File: src/rtl/traffic_phase_sequencer.sv
// Two-road junction lamp sequencer: eight-phase cycle plus night blink mode.
// Define PED_REQ_EN to let a pedestrian request cut main green short after T_MIN_G ticks.
module traffic_phase_sequencer #(
    parameter int TICK_DIV = 10_000_000,
    parameter int DIV_W    = 24,
    parameter int CNT_W    = 10,
    parameter int T_MAIN_G = 450,
    parameter int T_YEL    = 50,
    parameter int T_TURN   = 250,
    parameter int T_SIDE_G = 250,
    parameter int T_BLINK  = 10,
    parameter int T_MIN_G  = 100
) (
    input  logic       clk,
    input  logic       rst,
    input  logic       blink,
    input  logic       ped_req,
    output logic [2:0] main_lamp,
    output logic [2:0] side_lamp,
    output logic       main_rt,
    output logic       side_rt,
    output logic [3:0] phase,
    output logic       ped_wait
);

    typedef enum logic [3:0] {
        S_MG    = 4'd0,
        S_MY    = 4'd1,
        S_MRT   = 4'd2,
        S_MY2   = 4'd3,
        S_SG    = 4'd4,
        S_SY    = 4'd5,
        S_SRT   = 4'd6,
        S_SY2   = 4'd7,
        S_BLINK = 4'd8
    } state_e;

    localparam logic [DIV_W-1:0] PRE_LAST   = DIV_W'(TICK_DIV - 1);
    localparam logic [CNT_W-1:0] MG_LAST    = CNT_W'(T_MAIN_G - 1);
    localparam logic [CNT_W-1:0] YEL_LAST   = CNT_W'(T_YEL - 1);
    localparam logic [CNT_W-1:0] TURN_LAST  = CNT_W'(T_TURN - 1);
    localparam logic [CNT_W-1:0] SG_LAST    = CNT_W'(T_SIDE_G - 1);
    localparam logic [CNT_W-1:0] BLINK_LAST = CNT_W'(T_BLINK - 1);

    // Plain vector rather than the enum type so out-of-range codes stay representable.
    logic [3:0]       state, state_nx;
    logic [DIV_W-1:0] pre;
    logic [CNT_W-1:0] cnt, dur_last;
    logic             blink_ph;
    logic             tick, expire, ped_exit;
    logic [2:0]       main_d, side_d;
    logic             mrt_d, srt_d;

    assign tick   = (pre == PRE_LAST);
    assign expire = tick && (cnt == dur_last);
    assign phase  = state;

`ifdef PED_REQ_EN
    localparam logic [CNT_W-1:0] MIN_LAST = CNT_W'(T_MIN_G - 1);
    assign ped_exit = tick && ped_wait && (state == S_MG) && (cnt >= MIN_LAST);
`else
    logic unused_ped;
    assign unused_ped = ped_req;
    assign ped_exit   = 1'b0;
`endif

    always_comb begin
        case (state)
            S_MG:                      dur_last = MG_LAST;
            S_MY, S_MY2, S_SY, S_SY2:  dur_last = YEL_LAST;
            S_MRT, S_SRT:              dur_last = TURN_LAST;
            S_SG:                      dur_last = SG_LAST;
            default:                   dur_last = BLINK_LAST;
        endcase
    end

    always_comb begin
        state_nx = state;
        if (state > S_BLINK)
            state_nx = S_MG;
        else if (state == S_BLINK) begin
            if (!blink) state_nx = S_MG;
        end else if (blink)
            state_nx = S_BLINK;
        else if (expire || ped_exit)
            state_nx = {1'b0, state[2:0] + 3'd1};
    end

    always_ff @(posedge clk or negedge rst) begin
        if (!rst) state <= S_MG;
        else      state <= state_nx;
    end

    // Every state entry restarts the prescaler, so a phase is exactly T_x * TICK_DIV clocks.
    always_ff @(posedge clk or negedge rst) begin
        if (!rst) begin
            pre      <= '0;
            cnt      <= '0;
            blink_ph <= 1'b0;
        end else if (state_nx != state) begin
            pre      <= '0;
            cnt      <= '0;
            blink_ph <= 1'b0;
        end else if (tick) begin
            pre <= '0;
            if (state == S_BLINK && cnt == BLINK_LAST) begin
                cnt      <= '0;
                blink_ph <= ~blink_ph;
            end else begin
                cnt <= cnt + 1'b1;
            end
        end else begin
            pre <= pre + 1'b1;
        end
    end

    always_comb begin
        main_d = 3'b100;
        side_d = 3'b100;
        mrt_d  = 1'b0;
        srt_d  = 1'b0;
        case (state)
            S_MY, S_MY2: main_d = 3'b010;
            S_MRT:       mrt_d  = 1'b1;
            S_SG:        side_d = 3'b001;
            S_SY:        side_d = 3'b010;
            S_SRT:       srt_d  = 1'b1;
            S_SY2:       side_d = 3'b110;
            S_BLINK: begin
                main_d = {1'b0, ~blink_ph, 1'b0};
                side_d = {1'b0, ~blink_ph, 1'b0};
            end
            default:     main_d = 3'b001;  // S_MG and illegal codes
        endcase
    end

    always_ff @(posedge clk or negedge rst) begin
        if (!rst) begin
            main_lamp <= 3'b000;
            side_lamp <= 3'b000;
            main_rt   <= 1'b0;
            side_rt   <= 1'b0;
        end else begin
            main_lamp <= main_d;
            side_lamp <= side_d;
            main_rt   <= mrt_d;
            side_rt   <= srt_d;
        end
    end

    always_ff @(posedge clk or negedge rst) begin
        if (!rst)
            ped_wait <= 1'b0;
`ifdef PED_REQ_EN
        else if (state == S_BLINK)
            ped_wait <= 1'b0;
        else if (state_nx == S_SG && state != S_SG)
            ped_wait <= 1'b0;
        else if (ped_req)
            ped_wait <= 1'b1;
`else
        else
            ped_wait <= 1'b0;
`endif
    end

endmodule

File: config.mk
export PLATFORM = asap7
export DESIGN_NAME = traffic_phase_sequencer
export DESIGN_NICKNAME = d
export VERILOG_FILES = /design/src/rtl/traffic_phase_sequencer.sv
export SDC_FILE = /design/constraint.sdc
export NUM_CORES = 1
export LEC_CHECK = 0
export BUFFER_PORTS_ARGS = -buffer_cell BUFx2_ASAP7_75t_R
export CORE_ASPECT_RATIO = 0.8
export CORE_MARGIN = 3
export CORE_UTILIZATION = 50
export CORNER = TC
export CTS_CLUSTER_SIZE = 16
export DETAILED_ROUTE_END_ITERATION = 10
export GPL_TIMING_DRIVEN = 0
export MAX_ROUTING_LAYER = M5
export PLACE_DENSITY_LB_ADDON = 0.2
export SLEW_MARGIN = 20
export SYNTH_ARGS = -nofsm -noshare
export SYNTH_HDL_FRONTEND = slang
export SYNTH_SLANG_ARGS = --single-unit
File: constraint.sdc
# times in ps, capacitances in fF
create_clock -name clk -period 385 [get_ports clk]
set_clock_uncertainty 15 [all_clocks]
set_input_delay 19.25 -clock clk [delete_from_list [all_inputs] [get_ports clk]]
set_output_delay 19.25 -clock clk [all_outputs]
set_load 0.5 [all_outputs]
File: asap7_excerpts/config.mk
# Excerpt of asap7/config.mk
# The design's config.mk overrides what is set with ?=.
export DONT_USE_CELLS          = *x1p*_ASAP7* *xp*_ASAP7*
export DONT_USE_CELLS          += SDF* ICG*
export IO_PLACER_H             ?= M4
export IO_PLACER_V             ?= M5
export MIN_ROUTING_LAYER       ?= M2
export MIN_CLK_ROUTING_LAYER   ?= M4
export MAX_ROUTING_LAYER       ?= M7
File: asap7_excerpts/tech.lef
# Excerpt of asap7/lef/asap7_tech_1x_201209.lef
LAYER M2
  TYPE ROUTING ;
  DIRECTION HORIZONTAL ;
  WIDTH 0.018 ;
  PITCH 0.045 0.036 ;
END M2
LAYER M3
  TYPE ROUTING ;
  DIRECTION VERTICAL ;
  PITCH 0.036 ;
  WIDTH 0.018 ;
END M3
LAYER M4
  TYPE ROUTING ;
  DIRECTION HORIZONTAL ;
  PITCH 0.048 ;
  WIDTH 0.024 ;
END M4
LAYER M5
  TYPE ROUTING ;
  DIRECTION VERTICAL ;
  PITCH 0.048 ;
  WIDTH 0.024 ;
END M5
LAYER M6
  TYPE ROUTING ;
  DIRECTION HORIZONTAL ;
  PITCH 0.064 ;
  WIDTH 0.032 ;
END M6
LAYER M7
  TYPE ROUTING ;
  DIRECTION VERTICAL ;
  PITCH 0.064 ;
  WIDTH 0.032 ;
  TYPE ROUTING ;
  DIRECTION VERTICAL ;
END M7
# Excerpt of asap7/lef/asap7sc7p5t_28_R_1x_220121a.lef
SITE asap7sc7p5t
  CLASS CORE ;
  SIZE 0.054 BY 0.270 ;
END asap7sc7p5t
File: asap7_excerpts/setRC.tcl
# Excerpt of asap7/setRC.tcl
# Resistance in kohm and capacitance in fF, per um of wire. Final timing uses extracted values instead.
set_layer_rc -layer M2 -resistance 4.62311E-02 -capacitance 1.84542E-01
set_layer_rc -layer M3 -resistance 3.63251E-02 -capacitance 1.53955E-01
set_layer_rc -layer M4 -resistance 2.03083E-02 -capacitance 1.89434E-01
set_layer_rc -layer M5 -resistance 1.93005E-02 -capacitance 1.71593E-01
set_layer_rc -layer M6 -resistance 1.18619E-02 -capacitance 1.76146E-01
set_layer_rc -layer M7 -resistance 1.25311E-02 -capacitance 1.47030E-01
set_wire_rc -signal -resistance 3.23151E-02 -capacitance 1.73323E-01
set_wire_rc -clock -resistance 5.13971E-02 -capacitance 1.44549E-01
File: asap7_excerpts/cells.lib
/* An excerpt, not the whole library; the values are those that the flow read. Cells: for some kinds
   of gate, the type with the most total area after synthesis of the first run. It also covers part
   of the worst setup path after layout of the first run. Some of that path's arcs have their delay
   table, with only the index points near the path's slews and loads. All files have the units and
   conditions of the first. Other cells, attributes and tables are omitted. */
/* asap7/lib/NLDM/asap7sc7p5t_INVBUF_RVT_TT_nldm_220122.lib.gz */
library (asap7sc7p5t_INVBUF_RVT_TT_nldm_211120) {
  delay_model : table_lookup;
  capacitive_load_unit (1,ff);
  leakage_power_unit : "1pW";
  time_unit : "1ps";
  voltage_unit : "1V";
  input_threshold_pct_fall : 50;
  input_threshold_pct_rise : 50;
  nom_temperature : 25;
  nom_voltage : 0.7;
  output_threshold_pct_fall : 50;
  output_threshold_pct_rise : 50;
  slew_lower_threshold_pct_fall : 10;
  slew_lower_threshold_pct_rise : 10;
  slew_upper_threshold_pct_fall : 90;
  slew_upper_threshold_pct_rise : 90;
  operating_conditions (PVT_0P7V_25C) {
    process : 1;
    temperature : 25;
    voltage : 0.7;
  }
  lu_table_template (delay_template_7x7_x1) {
    variable_1 : input_net_transition;
    variable_2 : total_output_net_capacitance;
  }
  cell (BUFx6f_ASAP7_75t_R) {
    area : 0.1458;
    pin (Y) {
      direction : output;
      function : "A";
      max_capacitance : 184.32;
      timing () {
        related_pin : "A";
        timing_sense : positive_unate;
        timing_type : combinational;
        cell_fall (delay_template_7x7_x1) {
          index_1 ("20, 40");
          index_2 ("2.88, 5.76");
          values ( \
            "21.2604, 23.4789", \
            "27.2737, 29.6023" \
          );
        }
      }
    }
    pin (A) {
      direction : input;
      capacitance : 1.20287;
    }
  }
}
/* asap7/lib/NLDM/asap7sc7p5t_OA_RVT_TT_nldm_211120.lib.gz */
library (asap7sc7p5t_OA_RVT_TT_nldm_211120) {
  lu_table_template (delay_template_7x7_x1) {
    variable_1 : input_net_transition;
    variable_2 : total_output_net_capacitance;
  }
  cell (OAI21x1_ASAP7_75t_R) {
    area : 0.11664;
    leakage_power () {
      value : 140.085;
    }
    pin (Y) {
      direction : output;
      function : "(!A1 * !A2) + (!B)";
      max_capacitance : 46.08;
      timing () {
        related_pin : "A2";
        timing_sense : negative_unate;
        timing_type : combinational;
        cell_rise (delay_template_7x7_x1) {
          index_1 ("10, 20, 40, 80");
          index_2 ("0.72, 1.44");
          values ( \
            "11.6909, 14.5349", \
            "14.1583, 17.2087", \
            "17.7709, 21.4119", \
            "22.9054, 27.3503" \
          );
        }
      }
    }
    pin (A1) {
      direction : input;
      capacitance : 1.1124;
    }
    pin (A2) {
      direction : input;
      capacitance : 0.952497;
    }
    pin (B) {
      direction : input;
      capacitance : 1.25069;
    }
  }
}
/* asap7/lib/NLDM/asap7sc7p5t_SEQ_RVT_TT_nldm_220123.lib */
library (asap7sc7p5t_SEQ_RVT_TT_nldm_220123) {
  lu_table_template (delay_template_7x7) {
    variable_1 : input_net_transition;
    variable_2 : total_output_net_capacitance;
  }
  cell (DFFASRHQNx1_ASAP7_75t_R) {
    area : 0.37908;
    leakage_power () {
      value : 288.555;
    }
    pin (QN) {
      direction : output;
      function : "IQN";
      max_capacitance : 46.08;
      timing () {
        related_pin : "CLK";
        timing_sense : non_unate;
        timing_type : rising_edge;
        cell_fall (delay_template_7x7) {
          index_1 ("40, 80");
          index_2 ("2.88, 5.76, 11.52");
          values ( \
            "77.9739, 91.4094, 113.046", \
            "86.1947, 99.6339, 121.274" \
          );
        }
      }
    }
    pin (CLK) {
      direction : input;
      capacitance : 0.462899;
    }
    pin (D) {
      direction : input;
      capacitance : 0.561679;
    }
    pin (RESETN) {
      direction : input;
      capacitance : 0.73979;
    }
    pin (SETN) {
      direction : input;
      capacitance : 1.07945;
    }
    ff (IQN,IQNN) {
      clear : "!SETN";
      clocked_on : "CLK";
      next_state : "!D";
      preset : "!RESETN";
    }
  }
}
/* asap7/lib/NLDM/asap7sc7p5t_SIMPLE_RVT_TT_nldm_211120.lib.gz */
library (asap7sc7p5t_SIMPLE_RVT_TT_nldm_211120) {
  lu_table_template (delay_template_7x7_x1) {
    variable_1 : input_net_transition;
    variable_2 : total_output_net_capacitance;
  }
  cell (AND3x1_ASAP7_75t_R) {
    area : 0.08748;
    leakage_power () {
      value : 100.76;
    }
    pin (Y) {
      direction : output;
      function : "(A * B * C)";
      max_capacitance : 46.08;
    }
    pin (A) {
      direction : input;
      capacitance : 0.589755;
    }
    pin (B) {
      direction : input;
      capacitance : 0.553015;
    }
    pin (C) {
      direction : input;
      capacitance : 0.55229;
    }
  }
  cell (NAND2x1_ASAP7_75t_R) {
    area : 0.08748;
    leakage_power () {
      value : 91.2355;
    }
    pin (Y) {
      direction : output;
      function : "(!A) + (!B)";
      max_capacitance : 46.08;
    }
    pin (A) {
      direction : input;
      capacitance : 0.990183;
    }
    pin (B) {
      direction : input;
      capacitance : 0.990331;
    }
  }
  cell (OR3x1_ASAP7_75t_R) {
    area : 0.08748;
    leakage_power () {
      value : 98.7865;
    }
    pin (Y) {
      direction : output;
      function : "(A) + (B) + (C)";
      max_capacitance : 46.08;
    }
    pin (A) {
      direction : input;
      capacitance : 0.591509;
    }
    pin (B) {
      direction : input;
      capacitance : 0.553062;
    }
    pin (C) {
      direction : input;
      capacitance : 0.553348;
    }
  }
  cell (OR4x1_ASAP7_75t_R) {
    area : 0.10206;
    pin (Y) {
      direction : output;
      function : "(A) + (B) + (C) + (D)";
      max_capacitance : 46.08;
      timing () {
        related_pin : "A";
        timing_sense : positive_unate;
        timing_type : combinational;
        cell_fall (delay_template_7x7_x1) {
          index_1 ("5, 10, 20, 40, 80, 160");
          index_2 ("0.72, 1.44, 2.88");
          values ( \
            "31.7586, 35.8419, 42.4204", \
            "32.5444, 36.6141, 43.2247", \
            "34.8746, 38.9533, 45.5377", \
            "40.6072, 44.657, 51.1899", \
            "49.3428, 53.5045, 60.4767", \
            "62.3564, 66.7744, 73.6248" \
          );
        }
      }
    }
    pin (A) {
      direction : input;
      capacitance : 0.596175;
    }
    pin (B) {
      direction : input;
      capacitance : 0.551855;
    }
    pin (C) {
      direction : input;
      capacitance : 0.547777;
    }
    pin (D) {
      direction : input;
      capacitance : 0.567232;
    }
  }
  cell (OR5x1_ASAP7_75t_R) {
    area : 0.11664;
    pin (Y) {
      direction : output;
      function : "(A) + (B) + (C) + (D) + (E)";
      max_capacitance : 46.08;
      timing () {
        related_pin : "C";
        timing_sense : positive_unate;
        timing_type : combinational;
        cell_fall (delay_template_7x7_x1) {
          index_1 ("10, 20");
          index_2 ("0.72, 1.44, 2.88");
          values ( \
            "44.1317, 48.6544, 55.9246", \
            "46.1618, 50.6988, 57.9767" \
          );
        }
      }
    }
    pin (A) {
      direction : input;
      capacitance : 0.516661;
    }
    pin (B) {
      direction : input;
      capacitance : 0.469667;
    }
    pin (C) {
      direction : input;
      capacitance : 0.468006;
    }
    pin (D) {
      direction : input;
      capacitance : 0.468636;
    }
    pin (E) {
      direction : input;
      capacitance : 0.505944;
    }
  }
}
* Yosys cells after proc, flatten, opt, wreduce, memory -nomap -nowiden *
Memory sizes are Yosys's and may differ from the RTL's.
Cells that the tools add are included.

word-level totals
  register bits after elaboration = 47
  memory bits (read-only) = 48
  input bits = 4
  output and inout bits = 13
  logic and storage cells = 51
  memories kept = 1

memory list
  memory           words  width  read ports  clocked after Yosys merged registers in  write ports  line  text
  (no name shown)  8      6      1           0                                        0            68    case (state)

cells by class
  $add $sub $neg = 3
  order comparisons = 1
  equality and inequality tests = 12
  multiplexer cells = 18
  bitwise logic cells = 1
  reduce and logical (&&, ||, !) cells = 7

operators with widths
  cell                   number
  $mux 24                2
  $mux 10                4
  $add 24x1->24 const B  1
  $eq 24x24->1 const B   1
  $mux 4                 5
  $eq 4x3->1 const B     4
  $pmux 3 s4             1
  $add 10x1->10 const B  1
  $eq 10x10->1           1
  $eq 10x4->1 const B    1
  $pmux 3 s3             1
  $eq 4x2->1 const B     2
  $mux 1                 5
  $reduce_or 5->1        1
  $eq 4x1->1 const B     1
  $eq 4x4->1 const B     1
  $gt 4x4->1 const B     1
  $ne 4x4->1             1
  $reduce_bool 2->1      2
  $add 3x1->3 const B    1
  $logic_and 1x1->1      2
  $reduce_and 2->1       1
  $reduce_or 2->1        1
  $not 1->1              1

* Logic depth before layout (Yosys ltp) *
Gate-level depths: netlist of the first run.
An unclocked memory read counts as a cell.

  depth in word-level cells = 11
  depth in mapped cells = 8
  mapped depth without buffers = 6

* Least setup slack after synthesis of the first run *
Ideal clock, no wire load.

  path type = flip-flop to flip-flop
  start = reg pre[0]
  end = reg state[2], in the netlist phase[2]
  setup time = 20.2 ps
  data arrival time = 357.3 ps
  data required time = 349.8 ps
  slack = -7.6 ps
  cell stages (with the launch flop) = 8
  path buffers = 1
  clock period less this slack = 392.6 ps
  cell sequence = DFFASRHQNx1 OR5x1 OR3x2 OR4x1 BUFx6f OR5x1 OAI21x1 AND3x2

between the ends
  cells in the longest elaborated chain, start to end = 6

RTL lines
  element                 line  text
  start, declared         47    logic [DIV_W-1:0] pre;
  start signal, assigned  113   pre <= pre + 1'b1;
  $eq 24x24->1            54    assign tick = (pre == PRE_LAST);
  $logic_and 1x1->1       55    assign expire = tick && (cnt == dur_last);
  $mux 4                  85    else if (expire || ped_exit)
  $mux 4                  83    end else if (blink)
  $mux 4                  81    else if (state == S_BLINK) begin
  $mux 4                  79    if (state > S_BLINK)
  named net state_nx[2]   46    logic [3:0] state, state_nx;
  end signal, assigned    91    else state <= state_nx;
  end, declared           46

The timed path passes the listed nets, and every way through them passes these cells.
A chain may end at the register's enable or synchronous reset.

* Final worst setup path of the first run *
  start = reg pre[15]
  end = reg cnt[8]

between the ends
  cells in the longest elaborated chain, start to end = 8
  elaborated cells between the ends (all ways) = 9
  classes of those cells = 2 x eq/ne; 5 x mux; 2 x reduce/logical

RTL lines
  element                                              line  text
  $eq 24x24->1 *                                       54
  $logic_and 1x1->1                                    55
  $mux 4                                               85
  $mux 4                                               83
  $mux 4                                               81
  $mux 4                                               79
  $ne 4x4->1                                           100   end else if (state_nx != state) begin
  $mux 10 / $reduce_bool 2->1 (equally long branches)  -
  end signal, assigned                                 110   cnt <= cnt + 1'b1;
  end, declared                                        48    logic [CNT_W-1:0] cnt, dur_last;

Mark *: on every way between the ends. The rest lies on a longest branch, timed or not.

* Use of the excerpt's cells after synthesis of the first run *
instances and area
  cell type                      number  area of all instances (µm²)
  DFFASRHQNx1                    47      17.817
  AND3x1                         30      2.624
  NAND2x1                        21      1.837
  OAI21x1                        13      1.516
  OR3x1                          13      1.137
  OR4x1                          11      1.123
  OR5x1                          9       1.050
  BUFx6f                         1       0.146
  types not in the excerpt (20)  97      8.471
  total                          242     35.721

* Cell delays on the worst setup path of the routed design of the first run *
Extracted parasitics: loads include the wires, and delays are computed at the effective capacitance, not at the whole load.

start of the path
  path type = flip-flop to flip-flop
  launch clock arrival = 56.0 ps

arcs
  cell type    arc        transitions   input wire delay (ps)  input transition (ps)  load capacitance (fF)  arc delay (ps)  output arrival (ps)
  DFFASRHQNx1  CLK to QN  rise to fall  0.0                    41.9                   3.20                   79.6            135.6
  OR4x1        A to Y     fall to fall  0.7                    41.2                   1.15                   43.3            179.6
  OR5x1        C to Y     fall to fall  0.1                    17.4                   0.94                   47.0            226.7
  OR4x1        A to Y     fall to fall  0.1                    17.6                   2.74                   44.2            271.0
  BUFx6f       A to Y     fall to fall  0.3                    28.5                   3.85                   24.4            295.6
  OR5x1        D to Y     fall to fall  0.3                    10.0                   3.40                   59.6            355.6
  OAI21x1      A2 to Y    fall to rise  0.3                    36.6                   0.48                   15.9            371.9
  OA211x2      B to Y     rise to rise  0.0                    22.0                   0.60                   28.6            400.5

end of the path
  data arrival time = 400.5 ps
  data required time = 407.5 ps
  slack = 7.0 ps

==> results of run 1 <==
## worst max-delay path, stage by stage, from the launching register on
cell	delay (ps)
DFFASRHQNx1_ASAP7_75t_R	80
OR4x1_ASAP7_75t_R	43
OR5x1_ASAP7_75t_R	47
OR4x1_ASAP7_75t_R	44
BUFx6f_ASAP7_75t_R	24
OR5x1_ASAP7_75t_R	60
OAI21x1_ASAP7_75t_R	16
OA211x2_ASAP7_75t_R	29
## worst max-delay path by stage
stage,start,to,slack (ps),cells past startpoint
after floorplan,pre[1],phase[2],-0.1,7
after global placement,pre[1],cnt[3],-18,7
after detailed placement,pre[1],pre[21],-20,7
after CTS,pre[12],cnt[8],1,7
after global routing,pre[1],cnt[8],0.3,7
final,pre[15],cnt[8],7,7
## cells by family after synthesis
family,after synthesis,share of synthesized area [%]
other,2,0.2449
and+or+nand+nor,119,30.65
AOI/OAI and AO/OA,30,9.224
DFF,47,49.88
buffers and inverters,33,5.020
xor gates and xnor gates,11,4.980
## routing by layer
| metal | track usage [%] | wire (um) | vias to the layer above |
|---|---|---|---|
| M3 | 7.296 | 298 | 125 |
| M5 | 0.5038 | 8 | 0 |
| M6 | - | 0 | 0 |
| M4 | 1.121 | 53 | 13 |
| M2 | 9.120 | 289 | 1430 |
| M1 | - | - | 954 |
| M7 | - | 0 | - |
## state kept, by name (all words and copies together), names as in the netlist
| signal | cells |
|---|---|
| cnt | 10 |
| side_lamp | 3 |
| main_lamp | 3 |
| phase | 4 |
| main_rt | 1 |
| pre | 24 |
| blink_ph | 1 |
| side_rt | 1 |
## synth_stat cells
master and number:
OR3x2_ASAP7_75t_R 1, AND3x2_ASAP7_75t_R 1, XOR2x2_ASAP7_75t_R 5, BUFx3_ASAP7_75t_R 1, NAND2x1_ASAP7_75t_R 21, AND2x2_ASAP7_75t_R 14, XNOR2x2_ASAP7_75t_R 5, OR3x1_ASAP7_75t_R 13
DFFASRHQNx1_ASAP7_75t_R 47, NOR2x1_ASAP7_75t_R 3, OR4x1_ASAP7_75t_R 11, AO21x2_ASAP7_75t_R 1, OA21x2_ASAP7_75t_R 5, AO21x1_ASAP7_75t_R 5, OAI21x1_ASAP7_75t_R 13, OA211x2_ASAP7_75t_R 2
BUFx6f_ASAP7_75t_R 1, AND4x1_ASAP7_75t_R 6, TIELOx1_ASAP7_75t_R 1, TIEHIx1_ASAP7_75t_R 1, XNOR2x1_ASAP7_75t_R 1, OR5x1_ASAP7_75t_R 9, AOI21x1_ASAP7_75t_R 3, AND3x1_ASAP7_75t_R 30
BUFx2_ASAP7_75t_R 7, INVx1_ASAP7_75t_R 24, OR2x2_ASAP7_75t_R 10, AO221x1_ASAP7_75t_R 1
## power by group
group          internal [mW]  leakage, nW  total, mW  switching, mW
combinational        0.00789         24.4     0.0212         0.0133
sequential            0.0833         6.82     0.0839       0.000650
clock                 0.0332        0.887     0.0768         0.0436
## final cells by class
type                       count  area, um^2
fill                         383       25.69
tie                           48       2.100
multi-input combinational    160       16.02
buffer                         9      0.7582
sequential                    47       17.82
timing repair buffer          34       2.697
tap                           54       1.575
clock buffer                   8      0.7873
inverter                      24       1.050
## repair_timing
item                       in CTS  in global routing
setup endpoints to repair      25                 10
setup buffers                   7                  8
hold buffers                    4                  0
resized for setup               1                  0
gates cloned                    0                  1
pin swaps                       4                  6
hold endpoints to repair       51                  0
## stage by stage
stage	util [%]	hold WS, ps	power (mW)	area (um^2)	cells
finish	62.49	-4.034	0.1819	42.81	384
global route	62.49	2.252	0.1879	42.81	384
CTS	61.37	2.271	0.1826	42.03	375
detailed placement	58.88	29.31	0.1060	40.33	356
global placement	58.88	28.74	0.1058	40.33	356
floorplan	-	-16.91	0.1004	37.73	288
==> results.yml, run 1 <==
worst_setup_path:
  r2r_cells: 7
  timing.rr.start: "pre[15]"
  reg2reg_to: "cnt[8]"
  setup.worst_path.end_class: "flip-flop"
  setup.worst_path.start_class: "flip-flop"
  crit_type: "flip-flop to flip-flop"
  critPathMaxFanout: 5
  reg2reg_slack_ps: 7
  critical_path_arrival_ps: 401
  worst_ep_required_ps: 408
sta:
  clock.fmax_ghz: 2.646
  worst_pin_slew_ps: 202.5
  grt_setup_unrepaired: "no"
  relSlewSlack_pct: 36.70
  setup_violations: 0
  hold_viol: 10
  setup_tns_ps: 0
  layout_min_cycle_time_ps: 378.0
  timing.final.crit_share_pct: 98.18
  report.final.slew_viol_count: 0
  fin_hold_ws_ps: -4.034
  final.setup.worst_slack_ps: 7.012
logic_synthesis:
  post_synth.cell_area_avg_um2: 0.1476
  syn_inst: 242
  synth_sequential_area_ratio_pct: 49.88
  syn-cell-area_um2: 35.72
  synthTopCellsByArea: "DFFASRHQNx1_ASAP7_75t_R, AND3x1_ASAP7_75t_R, NAND2x1_ASAP7_75t_R"
  ys_ff_latch: 47
  synth_warnings: 1
  synthDominantCellAreaShare_pct: 49.88
  post_synth_num_cell_types: 28
  synth_largest_area_cell: "DFFASRHQNx1_ASAP7_75t_R"
pwr:
  worst_ir_drop_vdd_mv: 1.856
  total_leakage_power_nw: 32.14
  power_density_mw_per_mm2: 4249
run:
  max_cap_violations: 0
clocking:
  cts_tree: "built"
  worstSkewPairLatency_ps: 56
  cts_buffers: 5
  ctsHtreeMaxLevel: 2
  clock_path_buffers: 2
  cts_root_buffer: "BUFx2_ASAP7_75t_R"
  clk_pin_slew_worst_paths_ps: 42
  clkSinkCount: 47
global_routing:
  globalRoute.totalOverflow: 0
  first_global_vias: 2292
  grt_max_degree: 48
  grt_usage_pct: 4.872
  wire_length_of_the_first_global_routing_pass_um: 1068
status:
  violations: "hold timing"
  result_of_the_run: "finished, violations left"
floorplan:
  floorplan.die_area_um2: 209.5
  dieWidth_um: 15.45
  start_util_pct: 52.15
  height_of_the_chip_um: 13.56
  coreArea_um2: 68.50
  io_pins: 17
  rows: 27
place:
  pre_cts_ws_ps: -19.59
  detailed_place_hpwl_um: 466
  gpl.final_weighted_congestion: 0.5858
  port-buffer-count: 14
drt:
  wire_per_inst_um: 1.690
  postRouteWirelength_um: 649
  routed_via_count: 2522
  drc_errors: 0
  drt_first_pass_iters: 4
  avgViaCountPerCell: 6.568
  first_iter_violations: 60
  antenna_violating_nets_post_route: 0
min_path:
  hp-class: "primary input to asynchronous set/reset pin"
final_layout:
  diodes: 0
  layout-drive-gt1-share_pct: 28.79
  layout.nets: 333
  layout-area-overhead-vs-synth_pct: 19.84
  most-common-layout-cells: "DFFASRHQNx1_ASAP7_75t_R, TIEHIx1_ASAP7_75t_R, BUFx2_ASAP7_75t_R"
No activity file was read; power rests on OpenSTA's default activity.
==> inputs of run 2 (changes only) <==
- CORE_UTILIZATION: 50 -> 54
- SLEW_MARGIN: 20 -> 40
==> results.yml, run 2 (same netlist as run 1, synthesis figures left out) <==
status:
  result_of_the_run: "completed"
sta:
  layout_min_cycle_time_ps: 380.7
  report.final.slew_viol_count: 0
  relSlewSlack_pct: 77.67
  setup_violations: 0
  hold_viol: 0
  clock.fmax_ghz: 2.627
  worst_pin_slew_ps: 71.46
  timing.final.crit_share_pct: 98.87
  grt_setup_unrepaired: "no"
  fin_hold_ws_ps: 1.446
pwr:
  total_leakage_power_nw: 33.04
  power_density_mw_per_mm2: 4299
  worst_ir_drop_vdd_mv: 1.866
global_routing:
  grt_max_degree: 20
  first_global_vias: 2201
  globalRoute.totalOverflow: 0
  grt_usage_pct: 5.029
  wire_length_of_the_first_global_routing_pass_um: 1044
clocking:
  worstSkewPairLatency_ps: 58
  clkSinkCount: 47
  clk_pin_slew_worst_paths_ps: 46
  cts_tree: "built"
  cts_buffers: 5
  clock_path_buffers: 2
  ctsHtreeMaxLevel: 2
  cts_root_buffer: "BUFx2_ASAP7_75t_R"
final_layout:
  stdcell_count: 386
  layout-drive-gt1-share_pct: 29.64
  postLayoutCoreUtil_pct: 68.49
  most-common-layout-cells: "DFFASRHQNx1_ASAP7_75t_R, TIEHIx1_ASAP7_75t_R, BUFx2_ASAP7_75t_R"
  final_cell_area_um2: 43.36
  layout-area-overhead-vs-synth_pct: 21.39
  largest_register_ffs: 24
  multiInputGateArea_um2: 16.02
  registers.top_by_ff_count: "pre"
  diodes: 0
  fillers: 336
  sequential_cell_area_um2: 17.82
  layout.nets: 337
worst_setup_path:
  critical_path_arrival_ps: 407
  critical_path.startpoint: "pre[15]"
  crit_slowest_cell: "DFFASRHQNx1_ASAP7_75t_R"
  timing.rr.start: "pre[15]"
  worst_ep_required_ps: 411
  reg2reg_slack_ps: 4
  setup.worst_path.start_class: "flip-flop"
  crit_type: "flip-flop to flip-flop"
  timing.critical_path.slowest_cell_delay_ps: 80
  setup.worst_path.end_class: "flip-flop"
  critPathMaxFanout: 5
  critical_path.cell_chain: "OR4x1 > OR5x1 > OR4x1 > BUFx6f > OR5x1 > OAI21x1 > OA211x2"
drt:
  drt_first_pass_iters: 4
  avgViaCountPerCell: 6.562
  wire_per_inst_um: 1.674
  drc_errors: 0
  routed_via_count: 2533
  first_iter_violations: 83
  postRouteWirelength_um: 646
  antenna_violating_nets_post_route: 0
place:
  placed_insts: 356
  gpl.final_weighted_congestion: 0.5707
  placed_area_um2: 40.71
  port-buffer-count: 14
  detailed_place_hpwl_um: 480.8
floorplan:
  floorplan.die_area_um2: 200.3
  height_of_the_chip_um: 13.27
  start_util_pct: 56.43
  rows: 26
  io_pins: 17
  coreArea_um2: 63.31
  dieWidth_um: 15.09
run:
  max_cap_violations: 0
min_path:
  hp-class: "primary input to asynchronous set/reset pin"
run 2: worst paths after layout:
kind / endpoint / cells past startpoint
worst max-delay path: cnt[8] / 7
worst min-delay path: pre[14] / 5
worst max register to register: cnt[8] / 7
worst min register to register: pre[19] / 2
max in group asynchronous: cnt[1] / 5
min in group clk: phase[3] / 5
run 2: repair_timing:
action	4_1_cts	5_1_grt
hold endpoints to repair	51	0
pin swaps	3	4
endpoints found under the setup margin	23	13
hold buffers	7	0
gates resized for setup	0	1
cloned	0	0
setup buffers	7	8
run 2: power breakdown:
part | internal [mW] | switching, mW | total [mW]
registers | 0.0832 | 0.000643 | 0.0839
clock network | 0.0339 | 0.0459 | 0.0798
logic | 0.00917 | 0.0135 | 0.0227
total | 0.126 | 0.0601 | 0.186
run 2: per-stage QoR:
step / power [mW] / setup WS (ps) / setup TNS [ps]
6_report: 0.1864 / 4.332 / 0
5_1_grt: 0.1918 / 1.421 / 0
4_1_cts: 0.1864 / 0.006051 / 0
3_5_place_dp: 0.1072 / -16.73 / -236.5
3_3_place_gp: 0.1058 / -16.52 / -246.1
2_1_floorplan: 0.1004 / -0.1489 / -0.1489
run 2: cell type report:
| cell class | instances | area share (%) |
|---|---|---|
| buffer | 9 | 1.748 |
| inverter | 24 | 2.421 |
| timing repair buffer | 38 | 7.566 |
| multi-input combinational | 160 | 36.95 |
| clock buffer | 7 | 1.715 |
| tie | 48 | 4.842 |
| sequential | 47 | 41.09 |
| clock inverter | 1 | 0.1681 |
| tap | 52 | 3.497 |
run 2: critical path, delay by kind of cell, from the launching register on:
kind            cells  cell delay, ps
flops               1              80
simple gates        4             197
compound gates      2              46
buf+inv             1              23
run 2: metal layers:
metal	GRT usage, %	wire length (um)
M2	9.738	274
M3	7.322	308
M4	1.150	57
M5	0.4767	6
M6	-	0
M7	-	0
==> inputs of run 3 (changes only) <==
- CORE_UTILIZATION: 54 -> 55
- CTS_BUF_LIST: unset -> BUFx2_ASAP7_75t_R
==> results.yml, run 3 (same netlist as run 1, synthesis figures left out) <==
status:
  result_of_the_run: "completed"
sta:
  worst_pin_slew_ps: 74.19
  final.setup.worst_slack_ps: 6.394
  layout_min_cycle_time_ps: 378.6
  grt_setup_unrepaired: "no"
  report.final.slew_viol_count: 0
  hold_viol: 0
  timing.final.crit_share_pct: 98.34
  setup_violations: 0
  relSlewSlack_pct: 76.82
  clock.fmax_ghz: 2.641
global_routing:
  globalRoute.totalOverflow: 0
  grt_usage_pct: 5.075
  wire_length_of_the_first_global_routing_pass_um: 1052
  grt_max_degree: 20
  first_global_vias: 2246
floorplan:
  rows: 25
  start_util_pct: 59.04
  height_of_the_chip_um: 13.21
  io_pins: 17
  floorplan.die_area_um2: 198.3
  dieWidth_um: 15.01
  coreArea_um2: 60.51
min_path:
  hp-class: "primary input to asynchronous set/reset pin"
pwr:
  power_density_mw_per_mm2: 3921
  p_sw_share_pct: 34.91
  intPower_mw: 0.1096
  power.clock.fraction_pct: 36.6
  netSwitchingPower_mw: 0.05879
  seq_power_share_pct: 49.8
  worst_ir_drop_vdd_mv: 1.541
  total_leakage_power_nw: 32.38
  share_of_total_power_in_combinational_logic_pct: 13.6
drt:
  antenna_violating_nets_post_route: 0
  routed_via_count: 2500
  wire_per_inst_um: 1.645
  first_iter_violations: 73
  postRouteWirelength_um: 630
  drt_first_pass_iters: 4
  avgViaCountPerCell: 6.527
  drc_errors: 0
final_layout:
  layout-area-overhead-vs-synth_pct: 20.24
  final_cell_area_um2: 42.95
  registers.top_by_ff_count: "pre"
  largest_register_ffs: 24
  postLayoutCoreUtil_pct: 70.99
  layout-drive-gt1-share_pct: 29.43
  diodes: 0
  most-common-layout-cells: "DFFASRHQNx1_ASAP7_75t_R, TIEHIx1_ASAP7_75t_R, BUFx2_ASAP7_75t_R"
  layout.nets: 336
clocking:
  clk_pin_slew_worst_paths_ps: 42
  clock_path_buffers: 2
  ctsHtreeMaxLevel: 2
  cts_tree: "built"
  cts_buffers: 5
  clkSinkCount: 47
  cts_root_buffer: "BUFx2_ASAP7_75t_R"
  worstSkewPairLatency_ps: 56
place:
  gpl.final_weighted_congestion: 0.5779
  detailed_place_hpwl_um: 475.4
  placed_area_um2: 40.65
  pre_cts_ws_ps: -18.98
  port-buffer-count: 14
worst_setup_path:
  critical_path.cell_chain: "OR4x1 > OR5x1 > OR4x1 > BUFx6f > OR5x1 > OAI21x1 > OA211x2"
  crit_buf_inv: 1
  timing.critical_path.slowest_cell_delay_ps: 75
  setup.worst_path.start_class: "flip-flop"
  worst_ep_required_ps: 409
  crit_type: "flip-flop to flip-flop"
  critPathMaxFanout: 9
  setup.worst_path.end_class: "flip-flop"
  timing.critical_path.max_delay_family: "simple AND/OR/NAND/NOR gates"
  crit_slowest_cell: "DFFASRHQNx1_ASAP7_75t_R"
  critical_path_arrival_ps: 403
run:
  max_cap_violations: 0
-- run 3: cell types whose count changed in the layout (fill, tap and decap cells not counted) --
cell	delta
BUFx10_ASAP7_75t_R	-1
BUFx2_ASAP7_75t_R	+1
BUFx3_ASAP7_75t_R	-1
BUFx8_ASAP7_75t_R	-1
INVx2_ASAP7_75t_R	+2
INVx3_ASAP7_75t_R	-1
-- run 3: power by group through the flow --
stage               registers (mW)  clock network, mW  logic (mW)
finish                      0.0839             0.0616      0.0229
global route                0.0840             0.0651      0.0245
CTS                         0.0839             0.0623      0.0227
detailed placement          0.0879                  0      0.0194
global placement            0.0879                  0      0.0179
floorplan                   0.0877                  0      0.0126
-- run 3: through the flow --
| step | TNS [ps] | total power [mW] | cells | hold slack (ps) |
|---|---|---|---|---|
| 2_1_floorplan | -0.1489 | 0.1004 | 288 | -16.91 |
| 3_3_place_gp | -235.6 | 0.1057 | 352 | 28.72 |
| 3_5_place_dp | -300.8 | 0.1073 | 354 | 12.97 |
| 4_1_cts | 0 | 0.1689 | 376 | 3.702 |
| 5_1_grt | 0 | 0.1735 | 383 | 5.288 |
| 6_report | 0 | 0.1684 | 383 | 3.669 |
-- run 3: worst register-to-register path, stage by stage, from the launching register on --
cell                     delay (ps)
DFFASRHQNx1_ASAP7_75t_R          75
OR4x1_ASAP7_75t_R                46
OR5x1_ASAP7_75t_R                49
OR4x1_ASAP7_75t_R                45
BUFx6f_ASAP7_75t_R               25
OR5x1_ASAP7_75t_R                62
OAI21x1_ASAP7_75t_R              16
OA211x2_ASAP7_75t_R              29
-- run 3: routing by layer --
layer	wire length (um)	share of wire [%]	track usage [%]
M2	252	40	9.315
M3	305	48	7.802
M4	64	10	1.101
M5	8	1.3	0.5958
M6	0	0	-
M7	0	0	-
-- run 3: final cells by class --
cell class | count | area [um^2]
plain buffers | 9 | 0.7582
clock buffers | 6 | 0.4374
clock inverters | 2 | 0.1166
fillers | 320 | 17.55
inverters | 24 | 1.050
multi-input cells | 160 | 16.02
flip-flops and latches | 47 | 17.82
well taps | 50 | 1.458
tie cells | 48 | 2.100
repair buffers | 37 | 3.193
-- run 3: final timing paths --
check                           cells past startpoint       end     from  slack [ps]
worst max-delay path                                7    cnt[8]  pre[12]           6
worst max register to register                      7    cnt[8]  pre[12]           6
worst min-delay path                                5   pre[14]      rst           4
min in group clk                                    5  phase[3]    blink          14
worst min register to register                      2   pre[10]  pre[10]          53
max in group asynchronous                           5    cnt[7]      rst         315
-- run 3: timing repair --
item	4_1_cts	5_1_grt
hold buffers	7	0
resized for setup	0	1
hold endpoints to repair	51	0
setup buffers	7	7
endpoints found under the setup margin	24	13
pin swaps	2	4
